==> config.mk <==
export PLATFORM = asap7
export DESIGN_NAME = hazard_controller
export DESIGN_NICKNAME = d
export VERILOG_FILES = /design/src/rtl/hazard_controller.sv
export SDC_FILE = /design/constraint.sdc
export NUM_CORES = 1
export LEC_CHECK = 0
export BUFFER_PORTS_ARGS = -buffer_cell BUFx3_ASAP7_75t_R
export CAP_MARGIN = 10
export CORE_MARGIN = 1.5
export CORE_UTILIZATION = 30
export CORNER = TC
export CTS_CLUSTER_SIZE = 28
export DETAILED_ROUTE_END_ITERATION = 10
export PLACE_DENSITY = 0.62
export SLEW_MARGIN = 20
export SYNTH_ARGS = -nofsm -noshare
export SYNTH_HDL_FRONTEND = slang
export SYNTH_SLANG_ARGS = --single-unit
==> constraint.sdc <==
# times in ps, capacitances in fF
create_clock -name clock -period 344 [get_ports clock]
set_clock_uncertainty 15 [all_clocks]
set_input_delay 68.8 -clock clock [delete_from_list [all_inputs] [get_ports clock]]
set_output_delay 68.8 -clock clock [all_outputs]
set_load 1 [all_outputs]
==> src/rtl/hazard_controller.sv <==
// -----------------------------------------------------------------------------
// hazard_controller
//   Stall/flush sequencer for the 5-stage core, paired with forwarding_unit.
//   Covers the hazards forwarding cannot resolve (load-use, ID-stage compares
//   on a not-yet-ready rd). It holds the pipeline for the multi-cycle MDU and
//   for data-memory wait states, and flushes on taken branches (ID) and on
//   traps (MEM).
//
// Optional feature: define HAZARD_PERF_CNT_EN to build the saturating
//   stall_cycles counter. Without it, stall_cycles is tied to 0 and no
//   counter flops exist.
//
// Ports
//   clock, reset          rising-edge clock, asynchronous active-high reset
//   forwarding_type_id    forwarding class of the instruction in ID
//   rs1_id, rs2_id        ID source registers
//   rd_ex, rd_mem         EX / MEM destination registers
//   reg_we_ex             EX instruction writes rd
//   mem_rd_ex, mem_rd_mem EX / MEM instruction is a load
//   mdu_start_ex          MUL/DIV in EX, MDU starts this cycle
//   mdu_done              MDU result valid (1-cycle pulse)
//   mem_busy              data memory not ready for the MEM access
//   branch_taken_id       taken branch/jump resolved in ID
//   trap_mem              trap committed in MEM
//   stall_if/id/ex/mem    hold PC/IF-ID, IF-ID, ID-EX, EX-MEM
//   bubble_ex/mem/wb      insert NOP into ID-EX, EX-MEM, MEM-WB
//   flush_if              squash IF-ID contents
//   mdu_abort             cancel the MDU operation (1-cycle pulse)
//   stall_cycles          number of cycles with stall_if=1
// -----------------------------------------------------------------------------
package hazard_pkg;
   typedef enum logic [1:0] {
      FWD_NONE    = 2'd0,
      FWD_TYPE1   = 2'd1,
      FWD_TYPE1_3 = 2'd2,
      FWD_TYPE2   = 2'd3
   } forwarding_type_t;
endpackage

module hazard_controller
   import hazard_pkg::*;
#(
   parameter int STALL_CNT_WIDTH = 32
) (
   input  logic                       clock,
   input  logic                       reset,
   input  forwarding_type_t           forwarding_type_id,
   input  logic [4:0]                 rs1_id,
   input  logic [4:0]                 rs2_id,
   input  logic [4:0]                 rd_ex,
   input  logic [4:0]                 rd_mem,
   input  logic                       reg_we_ex,
   input  logic                       mem_rd_ex,
   input  logic                       mem_rd_mem,
   input  logic                       mdu_start_ex,
   input  logic                       mdu_done,
   input  logic                       mem_busy,
   input  logic                       branch_taken_id,
   input  logic                       trap_mem,
   output logic                       stall_if,
   output logic                       stall_id,
   output logic                       stall_ex,
   output logic                       stall_mem,
   output logic                       bubble_ex,
   output logic                       bubble_mem,
   output logic                       bubble_wb,
   output logic                       flush_if,
   output logic                       mdu_abort,
   output logic [STALL_CNT_WIDTH-1:0] stall_cycles
);

   typedef enum logic [1:0] {
      RUN      = 2'd0,
      MDU_WAIT = 2'd1,
      MEM_WAIT = 2'd2
   } state_t;

   state_t state_q, state_d;

   logic hit_ex;
   logic hit_mem;
   logic load_use;

   // Hazards that forwarding cannot cover; x0 never creates a dependency.
   always_comb begin
      hit_ex   = (rd_ex  != 5'd0) && ((rd_ex  == rs1_id) || (rd_ex  == rs2_id));
      hit_mem  = (rd_mem != 5'd0) && ((rd_mem == rs1_id) || (rd_mem == rs2_id));
      load_use = 1'b0;
      case (forwarding_type_id)
         FWD_TYPE1, FWD_TYPE1_3: load_use = mem_rd_ex && hit_ex;
         // ID-stage compare: needs operands before EX/MEM can forward them,
         // so a load in EX costs two cycles (EX then MEM).
         FWD_TYPE2: load_use = (reg_we_ex && (rd_ex != 5'd0) && (rd_ex == rs2_id))
                            || (mem_rd_ex && hit_ex)
                            || (mem_rd_mem && hit_mem);
         default:   load_use = 1'b0;
      endcase
   end

   always_comb begin
      state_d    = state_q;
      stall_if   = 1'b0;
      stall_id   = 1'b0;
      stall_ex   = 1'b0;
      stall_mem  = 1'b0;
      bubble_ex  = 1'b0;
      bubble_mem = 1'b0;
      bubble_wb  = 1'b0;
      flush_if   = 1'b0;
      mdu_abort  = 1'b0;

      case (state_q)
         MDU_WAIT: begin
            stall_if   = 1'b1;
            stall_id   = 1'b1;
            stall_ex   = 1'b1;
            bubble_mem = 1'b1;
            if (mdu_done) begin
               state_d = RUN;
            end
         end
         default: begin
            // RUN and MEM_WAIT share this path: a memory wait is held exactly
            // while mem_busy is high, and once it drops the cycle is a normal
            // RUN cycle (load-use and MDU entry evaluated again).
            if (mem_busy) begin
               stall_if  = 1'b1;
               stall_id  = 1'b1;
               stall_ex  = 1'b1;
               stall_mem = 1'b1;
               bubble_wb = 1'b1;
               state_d   = MEM_WAIT;
            end else begin
               state_d = RUN;
               if (load_use) begin
                  stall_if  = 1'b1;
                  stall_id  = 1'b1;
                  bubble_ex = 1'b1;
               end
               // A same-cycle done means the result is already available.
               if (mdu_start_ex && !mdu_done) begin
                  state_d = MDU_WAIT;
               end
            end
         end
      endcase

      // Branch operands are not valid while ID is held.
      flush_if = branch_taken_id && !stall_id;

      if (trap_mem) begin
         stall_if   = 1'b0;
         stall_id   = 1'b0;
         stall_ex   = 1'b0;
         stall_mem  = 1'b0;
         bubble_wb  = 1'b0;
         flush_if   = 1'b1;
         bubble_ex  = 1'b1;
         bubble_mem = 1'b1;
         // An op that completes this cycle has nothing left to cancel.
         mdu_abort  = ((state_q == MDU_WAIT) || mdu_start_ex) && !mdu_done;
         state_d    = RUN;
      end
   end

   always_ff @(posedge clock or posedge reset) begin
      if (reset) begin
         state_q <= RUN;
      end else begin
         state_q <= state_d;
      end
   end

`ifdef HAZARD_PERF_CNT_EN
   logic [STALL_CNT_WIDTH-1:0] stall_cycles_q, stall_cycles_d;

   always_comb begin
      stall_cycles_d = stall_cycles_q;
      if (stall_if && !(&stall_cycles_q)) begin
         stall_cycles_d = stall_cycles_q + STALL_CNT_WIDTH'(1);
      end
   end

   always_ff @(posedge clock or posedge reset) begin
      if (reset) begin
         stall_cycles_q <= '0;
      end else begin
         stall_cycles_q <= stall_cycles_d;
      end
   end

   assign stall_cycles = stall_cycles_q;
`else
   assign stall_cycles = '0;
`endif

endmodule
=== Word-level counts from Yosys, hierarchy flattened ===
Cells that the tools add are included.

* Flip-flop bits (word level): 2
* Output and inout bits: 41
* Logic and storage cells: 51
* Bits of input ports: 32

* Mux-type cells: 22
* Equality and inequality tests: 9
* Reductions and logical operators: 19

{| class="wikitable"
|+ Operators with widths
! kind !! number
|-
| 5-bit == test || 4
|-
| 1-bit 2-to-1 mux || 17
|-
| 5-bit nonzero test || 2
|-
| 1-bit logical AND || 9
|-
| 2-bit 2-to-1 mux || 4
|-
| 1-bit logical OR || 5
|-
| 2-bit by 1-bit == test with 1-bit output (second input constant) || 2
|-
| 2-bit == test (second input constant) || 2
|-
| 3-bit != test (second input constant) || 1
|-
| 1-bit zero test || 2
|-
| 1-bit case mux with 2 select lines || 1
|-
| 2-bit OR reduction || 1
|}

=== Longest topological paths before layout ===
Gate-level depths: netlist of run 1.

* Depth after elaboration: 13
* Gate-level depth with buffers: 6
* Depth with buffers taken out: 5

=== Least setup slack after synthesis of run 1 ===
OpenSTA, ideal clock, no wires.

* Path type: in2out
* Start point: input rd_ex[1]
* End point: output stall_if
* Path slack: 24.0 ps
* Stages: 6
* Path buffers: 1
* Data arrival time: 236.2 ps
* Path through: OR5x1 -> OA211x2 -> OA21x2 -> AOI211x1 -> AOI21x1 -> BUFx2

* Longest elaborated chain between the ends: 11

{| class="wikitable"
|+ Ends and longest elaborated chain
! item !! RTL line !! text
|-
| start, declared || 50 || <nowiki>input logic [4:0] rd_ex,</nowiki>
|-
| 5-bit == test (on tied branches) || 86, 93 ||
|-
| 1-bit logical OR || 86 || <nowiki>hit_ex = (rd_ex != 5'd0) && ((rd_ex == rs1_id) || (rd_ex == rs2_id));</nowiki>
|-
| 1-bit logical AND || 86 ||
|-
| 1-bit logical AND || 90, 94 ||
|-
| 1-bit logical OR || 94 || <nowiki>|| (mem_rd_ex && hit_ex)</nowiki>
|-
| 1-bit logical OR || 95 || <nowiki>|| (mem_rd_mem && hit_mem);</nowiki>
|-
| 1-bit case mux with 2 select lines * || 89 || <nowiki>case (forwarding_type_id)</nowiki>
|-
| 1-bit 2-to-1 mux * (4 in a row) || - ||
|-
| end, declared || 60 || <nowiki>output logic stall_if,</nowiki>
|}

Every way passes the cells marked *; elsewhere a longest branch is shown, timed or not.

=== Worst setup path in the final report of run 1 ===
* Start point: input rd_ex[4]
* End point: output flush_if

* Longest elaborated chain between the ends: 13

{| class="wikitable"
|+ Ends and longest elaborated chain
! item !! RTL line !! text
|-
| 5-bit == test (on tied branches) || 86, 93 ||
|-
| 1-bit logical OR || 86 ||
|-
| 1-bit logical AND || 86 ||
|-
| 1-bit logical AND || 90, 94 ||
|-
| 1-bit logical OR || 94 ||
|-
| 1-bit logical OR || 95 ||
|-
| 1-bit case mux with 2 select lines * || 89 ||
|-
| 1-bit 2-to-1 mux * || 135 || <nowiki>if (load_use) begin</nowiki>
|-
| 1-bit 2-to-1 mux * || 126 || <nowiki>if (mem_busy) begin</nowiki>
|-
| 1-bit 2-to-1 mux * || 112 || <nowiki>case (state_q)</nowiki>
|-
| 1-bit zero test * || 149 || <nowiki>flush_if = branch_taken_id && !stall_id;</nowiki>
|-
| 1-bit logical AND * || 149 ||
|-
| 1-bit 2-to-1 mux * || 151 || <nowiki>if (trap_mem) begin</nowiki>
|-
| end, declared || 67 || <nowiki>output logic flush_if,</nowiki>
|}

Marked as above.

==> impl_metrics.json, run 1 <==
{
  "synth_common_cells": "BUFx2, XNOR2x2, INVx1",
  "rows": 20,
  "worstSetupPathType": "in2out",
  "via_count": 809,
  "pin_count": 73,
  "fin_nets": 166,
  "placed_cells": 169,
  "relSlewSlack_pct": 86.1,
  "synth-adder-area-share_pct": 0,
  "final_max_slew_viol_count": 0,
  "die_h_um": 8.73,
  "min_period_over_period_pct": 99.0,
  "synth-xor-area-share_pct": 32.6,
  "wirelength_m2_um": 101,
  "synth_cell_types": 21,
  "synth_comb_area_leader": "XOR/XNOR gates",
  "ys_ff_latch": 2,
  "cts_buffers": 3,
  "arrival_ps": 257,
  "synth_top_cell_area_share_pct": 32.6,
  "cts_max_path_buffers": 2,
  "use_m4_pct": 3.01,
  "reg2regPathDepth": 5,
  "yosys_warnings": 1,
  "grt-ovfl-total": 0,
  "grt.busiest_layer": "M2",
  "yosys.area_share.simple_pct": 17.3,
  "syn_area_um2": 9.84,
  "cts-root-buf": "BUFx2",
  "ys_top_cells_by_area": "XNOR2x2, BUFx2, DFFASRHQNx1",
  "drt_iter0_drc": 0,
  "grt_setup_unrepaired": "true",
  "required_ps": 260,
  "grt_pass1_wl_um": 413,
  "synth-seq-area-share_pct": 7.70,
  "dp_slack_ps": -3.44,
  "start_kind": "primary input",
  "crit_slowest_cell": "OR5x1",
  "area_growth_pct": 42.2,
  "max-cap-violations": 0,
  "use_m3_pct": 6.54,
  "first_pass_iters": 1,
  "grt_pass1_vias": 829,
  "crit_path_max_incr_delay_ps": 49,
  "path_clk_slew_ps": 7,
  "finalNonFillerCells": 172,
  "ctsHoldBuffers": 0,
  "antenna_left": 0,
  "drc_errors": 0,
  "synthArstFlopShare_pct": 100,
  "power_density_nw_per_um2": 3730,
  "diodes": 0,
  "portBuffers": 40,
  "m3WireLength_um": 98,
  "top_register": "state_q",
  "setup_viol": 0,
  "wl_per_cell_um": 1.59,
  "grt.m2_usage_pct": 8.22,
  "core_region_area_um2": 30.6,
  "path_max_fanout": 3,
  "vias_per_cell": 4.70,
  "min_period_ps": 340,
  "syn_avg_cell_area_um2": 0.107,
  "worstPathCellList": "BUFx12f, OR5x1, OA211x2, OA21x2, AOI211x1, AO21x2, BUFx3",
  "status": "finished clean",
  "hpwl_um": 261,
  "tightest_slew_ps": 44.6,
  "fmax_mhz": 2940,
  "holdWs_ps": 19.6,
  "hold_path_class": "in2async",
  "synth_flop_cell": "DFFASRHQNx1",
  "clock-sinks": 2,
  "die_area_um2": 76.2,
  "reg.largest.list": "state_q (2)",
  "routed_wl_um": 274,
  "yosysMostFrequentCell": "BUFx2",
  "fin_ws_ps": 3.52,
  "total_leakage_power_nw": 10.4,
  "irDropWorstVdd_uv": 1440,
  "postCtsSetupBuffers": 0,
  "dieWidth_um": 8.73,
  "start_util_pct": 32.1,
  "endpoint_kind": "primary output",
  "largest_register_ffs": 2,
  "m4_length_um": 47,
  "htreeDepth": 1,
  "hold_viol": 0,
  "grt_max_degree": 8,
  "drive_above_1_share_pct": 55.3,
  "yosys.area.top_type": "XNOR2x2",
  "cts_tree": "built",
  "grt_usage_pct": 4.18,
  "final_util_pct": 45.7,
  "place_congestion": 0.494,
  "syn_inst": 92,
  "p_total_w": 0.0000522,
  "insertion_delay_ps": 32,
  "synth_compound_area_share_pct": 11.7
}
-- placed cells by master, fill, tap and decap left out --
| cell | instances |
|---|---|
| OA21x2 | 2 |
| BUFx2 | 3 |
| OAI21x1 | 1 |
| DFFASRHQNx1 | 2 |
| OR5x1 | 2 |
| BUFx12f | 2 |
| AND4x1 | 1 |
| AOI21x1 | 2 |
| BUFx6f | 1 |
| TIEHIx1 | 2 |
| AO21x1 | 1 |
| OR3x1 | 1 |
| TIELOx1 | 32 |
| AOI211x1 | 1 |
| AND5x2 | 1 |
| AO21x2 | 1 |
| INVx1 | 7 |
| AND4x2 | 1 |
| AND5x1 | 3 |
| AND2x2 | 2 |
| XNOR2x2 | 20 |
| BUFx3 | 38 |
| OA211x2 | 2 |
| NOR2x1 | 4 |
-- through the flow --
| step | TNS, ps | area [um2] |
|---|---|---|
| after detailed placement | -4.43 | 13.4 |
| after global placement | -1.66 | 13.4 |
| after CTS | -0.579 | 14.0 |
| after floorplan | 0 | 11.2 |
| after global routing | -0.392 | 14.0 |
| final | 0 | 14.0 |
-- metal layers --
metal	up-vias	share of wire [%]
M7	-	0
M6	0	0
M5	0	9.9
M4	27	17
M3	89	36
M2	379	37
M1	314	-
-- final cells by class --
cell class	instances	area [um2]
repair buffers	41	3.99
fillers	186	16.6
clock buffers	3	0.219
tie cells	34	1.49
well taps	40	1.17
inverters	7	0.306
multi-input cells	45	6.07
flip-flops and latches	2	0.758
-- where the power goes --
part / switching, W / internal (W) / leakage [nW]
logic: 0.0000134 / 0.0000217 / 9.92
clock network: 0.00000347 / 0.00000868 / 0.205
registers: 0.000000119 / 0.00000482 / 0.307
-- critical path, delay by kind of cell --
kind / cells / cell delay, ps
compound gates: 4 / 108
simple gates: 1 / 49
buf+inv: 2 / 30
-- cells by family (layout without fill, tap and decap cells) --
logic type	after synthesis	count (layout)
simple gates	15	15
flops	2	2
xor+xnor	20	20
buf+inv	43	51
other cells	2	34
compound gates	10	10
-- path summary, 6_finish.rpt --
kind                                   startpoint                endpoint  slack (ps)
min                                         reset  state_q[1]$_DFFE_PP0P_          20
max                                      rd_ex[4]                flush_if           4
min reg2reg                state_q[1]$_DFFE_PP0P_  state_q[1]$_DFFE_PP0P_          64
min in group clock                       mdu_done  state_q[0]$_DFFE_PP0P_          44
max reg2reg                state_q[0]$_DFFE_PP0P_  state_q[0]$_DFFE_PP0P_         168
max in group asynchronous                   reset  state_q[0]$_DFFE_PP0P_         281
-- timing repair --
action                                  4_1_cts  5_1_grt
endpoints found under the setup margin        3        1
pin swaps                                     4        2
cloned                                        0        0
gates resized for setup                       8        0
(Power assumes the default switching activity.)
==> inputs of run 2 (changes only) <==
==> constraint.sdc (replaced) <==
# times in ps, capacitances in fF
create_clock -name clock -period 344 [get_ports clock]
set_clock_uncertainty 15 [all_clocks]
set_input_delay 17.2 -clock clock [delete_from_list [all_inputs] [get_ports clock]]
set_output_delay 17.2 -clock clock [all_outputs]
set_load 1 [all_outputs]
==> impl_metrics.json, run 2 (same netlist as run 1, synthesis figures left out) <==
{
  "reg.largest.list": "state_q (2)",
  "power_density_nw_per_um2": 3710,
  "antenna_left": 0,
  "area_growth_pct": 40.2,
  "insertion_delay_ps": 32,
  "r2r_setup_slack_ps": 153,
  "start_util_pct": 32.1,
  "tns_ps": 0,
  "pwr-share-seq_pct": 9.7,
  "pin_count": 73,
  "final_common_cell": "BUFx3",
  "clock-sinks": 2,
  "path_max_fanout": 4,
  "cts-root-buf": "BUFx2",
  "via_count": 780,
  "finalNonFillerCells": 175,
  "final_cell_mix": "BUFx3, TIELOx1, XNOR2x2",
  "fmax_mhz": 4040,
  "final_max_slew_viol_count": 0,
  "hold_path_class": "in2async",
  "min_period_ps": 247,
  "top_register": "state_q",
  "p_int_w": 0.0000342,
  "rows": 20,
  "cts_buffers": 3,
  "grt_usage_pct": 4.12,
  "drive_above_1_share_pct": 56.3,
  "multi_input_area_um2": 6.07,
  "core_region_area_um2": 30.6,
  "cts_tree": "built",
  "htreeDepth": 1,
  "endpoint_kind": "primary output",
  "clkPwrFrac_pct": 24.0,
  "grt_pass1_wl_um": 409,
  "diodes": 0,
  "start_kind": "flip-flop",
  "vias_per_cell": 4.46,
  "irDropWorstVdd_uv": 1350,
  "area.sequential_um2": 0.758,
  "hpwl_um": 260,
  "tightest_slew_ps": 44.4,
  "hold_viol": 0,
  "drc_errors": 0,
  "wl_per_cell_um": 1.52,
  "wirelength_m2_um": 94,
  "total_leakage_power_nw": 9.94,
  "die_h_um": 8.73,
  "worstSetupPathType": "reg2out",
  "fin_nets": 169,
  "place_congestion": 0.500,
  "reg2regPathDepth": 6,
  "min_period_over_period_pct": 71.9,
  "m4_length_um": 49,
  "setup_viol": 0,
  "routed_wl_um": 266,
  "grt-ovfl-total": 0,
  "dp_slack_ps": 98.2,
  "required_ps": 312,
  "status": "finished clean",
  "drt_iter0_drc": 3,
  "r2r-end": "state_q[0]$_DFFE_PP0P_",
  "dieWidth_um": 8.73,
  "p_sw_w": 0.0000170,
  "m3WireLength_um": 93,
  "placed_cells": 168,
  "path_clk_slew_ps": 7,
  "cts_max_path_buffers": 2,
  "max-cap-violations": 0,
  "relSlewSlack_pct": 86.1,
  "grt_setup_unrepaired": "false",
  "first_pass_iters": 2,
  "fillers": 168,
  "fin_ws_ps": 96.7,
  "largest_register_ffs": 2,
  "die_area_um2": 76.2,
  "combPwrFrac_pct": 66.4,
  "arrival_ps": 215,
  "sw_frac_of_total_pct": 33.2,
  "ctsResizeCount": 0,
  "reg2reg_from": "state_q[0]$_DFFE_PP0P_",
  "grt_max_degree": 8,
  "portBuffers": 40,
  "grt_pass1_vias": 846
}
==> run 2: power groups by stage <==
stage | registers (W) | clock network (W) | logic [W]
floorplan | 0.00000498 | 0 | 0.0000252
global placement | 0.00000499 | 0 | 0.0000330
detailed placement | 0.00000500 | 0 | 0.0000333
CTS | 0.00000495 | 0.0000125 | 0.0000340
global route | 0.00000497 | 0.0000127 | 0.0000359
finish | 0.00000494 | 0.0000123 | 0.0000340
==> run 2: how the worst max path moves through the flow <==
stage          cells after the start                    from        to
3_3_place_gp                       7                rd_ex[1]  flush_if
6_report                           6  state_q[0]$_DFFE_PP0P_  flush_if
2_1_floorplan                      6                rd_ex[1]  stall_if
3_5_place_dp                       7                rd_ex[1]  flush_if
4_1_cts                            6  state_q[0]$_DFFE_PP0P_  flush_if
5_1_grt                            6  state_q[0]$_DFFE_PP0P_  flush_if
==> run 2: worst max-delay path, stage by stage (launching register included) <==
cell	delay [ps]
DFFASRHQNx1	53
INVx1	14
AND2x2	27
NOR2x1	22
AND2x2	26
AO21x2	23
BUFx3	18
==> run 2: through the flow <==
| step | instance area [um2] | utilization, % | hold slack, ps | total power, W |
|---|---|---|---|---|
| 6_report | 13.8 | 45.0 | 1.55 | 0.0000512 |
| 5_1_grt | 13.8 | 45.0 | 1.95 | 0.0000536 |
| 4_1_cts | 13.8 | 45.0 | 1.49 | 0.0000514 |
| 3_5_place_dp | 13.3 | 43.4 | 2.30 | 0.0000383 |
| 3_3_place_gp | 13.3 | 43.4 | 2.32 | 0.0000380 |
| 2_1_floorplan | 11.2 | - | -13.8 | 0.0000302 |
==> run 2: layout make-up <==
| cell class | instances | share of cell area, % |
|---|---|---|
| multi-input cells | 45 | 44.0 |
| repair buffers | 44 | 27.5 |
| tie cells | 34 | 10.8 |
| well taps | 40 | 8.46 |
| flip-flops and latches | 2 | 5.50 |
| inverters | 7 | 2.22 |
| clock buffers | 3 | 1.59 |
==> run 2: timing repair <==
action / CTS / global route
hold buffers: 4 / 0
endpoints found under the setup margin: 0 / 0
setup buffers: 0 / 0
hold endpoints to repair: 3 / 0
==> run 2: per-layer routing <==
layer	global-route usage (%)	up-vias	part of all wire, %
M4	3.54	29	18
M7	0	-	0
M6	0	0	0
M1	-	319	-
M2	7.94	347	35
M3	6.22	85	35
M5	3.06	0	10
==> inputs of run 3 (changes only) <==
PLACE_DENSITY = 0.65   (was 0.62)
clock period = 200 ps   (was 344 ps; I/O delays follow)
==> impl_metrics.json, run 3 (same netlist as run 1, synthesis figures left out) <==
{
  "final_common_cell": "BUFx3",
  "r2r-end": "state_q[0]$_DFFE_PP0P_",
  "wl_per_cell_um": 1.58,
  "die_area_um2": 76.2,
  "hold_path_depth": 3,
  "crit_path_max_incr_delay_ps": 53,
  "drive_above_1_share_pct": 59.3,
  "start_kind": "flip-flop",
  "routed_wl_um": 284,
  "fin_nets": 174,
  "pin_count": 73,
  "start_util_pct": 32.1,
  "portBuffers": 40,
  "fin_area_um2": 14.8,
  "grt_setup_unrepaired": "true",
  "m4_length_um": 61,
  "cp_top_family": "simple AND/OR/NAND/NOR gates",
  "p_sw_w": 0.0000307,
  "hpwl_um": 269,
  "fmax_mhz": 4440,
  "core_region_area_um2": 30.6,
  "path_max_fanout": 3,
  "final_max_slew_viol_count": 0,
  "m3WireLength_um": 102,
  "hold_end": "state_q[1]$_DFFE_PP0P_",
  "hold_path.startpoint": "trap_mem",
  "wirelength_m2_um": 103,
  "sw_frac_of_total_pct": 32.6,
  "clock-sinks": 2,
  "arrival_ps": 200,
  "cts_tree": "built",
  "first_pass_iters": 2,
  "p_int_w": 0.0000634,
  "worstSetupPathType": "reg2out",
  "diodes": 0,
  "required_ps": 175,
  "area_growth_pct": 50.5,
  "cp_num_cells": 6,
  "min_period_ps": 225,
  "p_total_w": 0.0000941,
  "pwr-share-seq_pct": 9.1,
  "min_period_over_period_pct": 113,
  "die_h_um": 8.73,
  "rows": 20,
  "hold_viol": 0,
  "dieWidth_um": 8.73,
  "combPwrFrac_pct": 68.5,
  "clkPwrFrac_pct": 22.4,
  "insertion_delay_ps": 32,
  "cts_buffers": 3,
  "place_congestion": 0.529,
  "largest_register_ffs": 2,
  "grt_pass1_vias": 878,
  "irDropWorstVdd_uv": 2440,
  "path_clk_slew_ps": 7,
  "final_util_pct": 48.4,
  "reg.largest.list": "state_q (2)",
  "grt_max_degree": 8,
  "total_leakage_power_nw": 11.5,
  "failed_checks": "setup timing",
  "dp_slack_ps": -31.0,
  "relSlewSlack_pct": 85.6,
  "reg2reg_from": "state_q[0]$_DFFE_PP0P_",
  "tightest_slew_ps": 46.0,
  "worstPathCellList": "INVx1, AND2x4, NOR2x2, AND2x2, AO21x2, BUFx3",
  "holdWs_ps": 2.30,
  "grt-ovfl-total": 0,
  "r2r_setup_slack_ps": -7,
  "max-cap-violations": 0,
  "endpoint_kind": "primary output",
  "reg2regPathDepth": 7,
  "fin_ws_ps": -25.5,
  "place_area_um2": 13.4,
  "vias_per_cell": 4.59,
  "top_register": "state_q",
  "cts_max_path_buffers": 2,
  "via_count": 826,
  "final_cell_mix": "BUFx3, TIELOx1, XNOR2x2",
  "drt_iter0_drc": 4,
  "htreeDepth": 1,
  "grt_usage_pct": 4.57,
  "hold_path_class": "in2reg",
  "drc_errors": 0,
  "cts-root-buf": "BUFx2",
  "crit_slowest_cell": "DFFASRHQNx1",
  "path_buf_inv": 2,
  "status": "finished with violations",
  "grt_pass1_wl_um": 445,
  "power_density_nw_per_um2": 6350,
  "setup_viol": 6,
  "antenna_left": 0
}
[run 3: cell types whose count changed in the layout (fill, tap and decap cells not counted), sizes merged]
cell,delta
BUF,+5
[run 3: final cells by class]
| type | count | area [um2] |
|---|---|---|
| tap | 40 | 1.17 |
| timing repair buffer | 49 | 4.67 |
| inverter | 7 | 0.335 |
| clock buffer | 3 | 0.219 |
| multi-input combinational | 45 | 6.18 |
| fill | 163 | 15.8 |
| sequential | 2 | 0.758 |
| tie | 34 | 1.49 |
[run 3: repair_timing]
action | CTS | global route
pin swaps | 4 | 4
setup buffers | 1 | 1
endpoints found under the setup margin | 5 | 8
gates resized for setup | 12 | 0
hold endpoints to repair | 4 | 0
hold buffers | 6 | 0
[run 3: per-stage QoR]
stage | TNS, ps | std cells
5_1_grt | -167 | 180
4_1_cts | -102 | 179
3_5_place_dp | -109 | 169
6_report | -101 | 180
2_1_floorplan | -2.43 | 124
3_3_place_gp | -97.6 | 169
[run 3: worst max path at each step]
stage | to | slack, ps | startpoint
5_1_grt | flush_if | -33 | state_q[0]$_DFFE_PP0P_
2_1_floorplan | stall_if | -2 | rd_ex[1]
3_3_place_gp | flush_if | -28 | rd_ex[1]
6_report | flush_if | -25 | state_q[0]$_DFFE_PP0P_
4_1_cts | flush_if | -28 | rd_ex[4]
3_5_place_dp | flush_if | -31 | rd_ex[1]
[run 3: power groups by stage]
| stage | Sequential (W) | Combinational [W] | Clock [W] |
|---|---|---|---|
| floorplan | 0.00000857 | 0.0000433 | 0 |
| global placement | 0.00000860 | 0.0000579 | 0 |
| detailed placement | 0.00000862 | 0.0000582 | 0 |
| CTS | 0.00000860 | 0.0000637 | 0.0000212 |
| global route | 0.00000865 | 0.0000677 | 0.0000230 |
| finish | 0.00000861 | 0.0000644 | 0.0000211 |
[run 3: routing by layer]
metal | track usage (%) | part of all wire (%) | vias to the layer above
M1 | - | - | 329
M2 | 8.50 | 36 | 395
M3 | 7.18 | 36 | 81
M4 | 5.18 | 21 | 21
M5 | 2.09 | 5.6 | 0
M6 | 0 | 0 | 0
M7 | 0 | 0 | -
[run 3: worst min-delay path, stage by stage]
cell,delay [ps]
BUFx3,18
AO21x1,21
NOR2x1,11
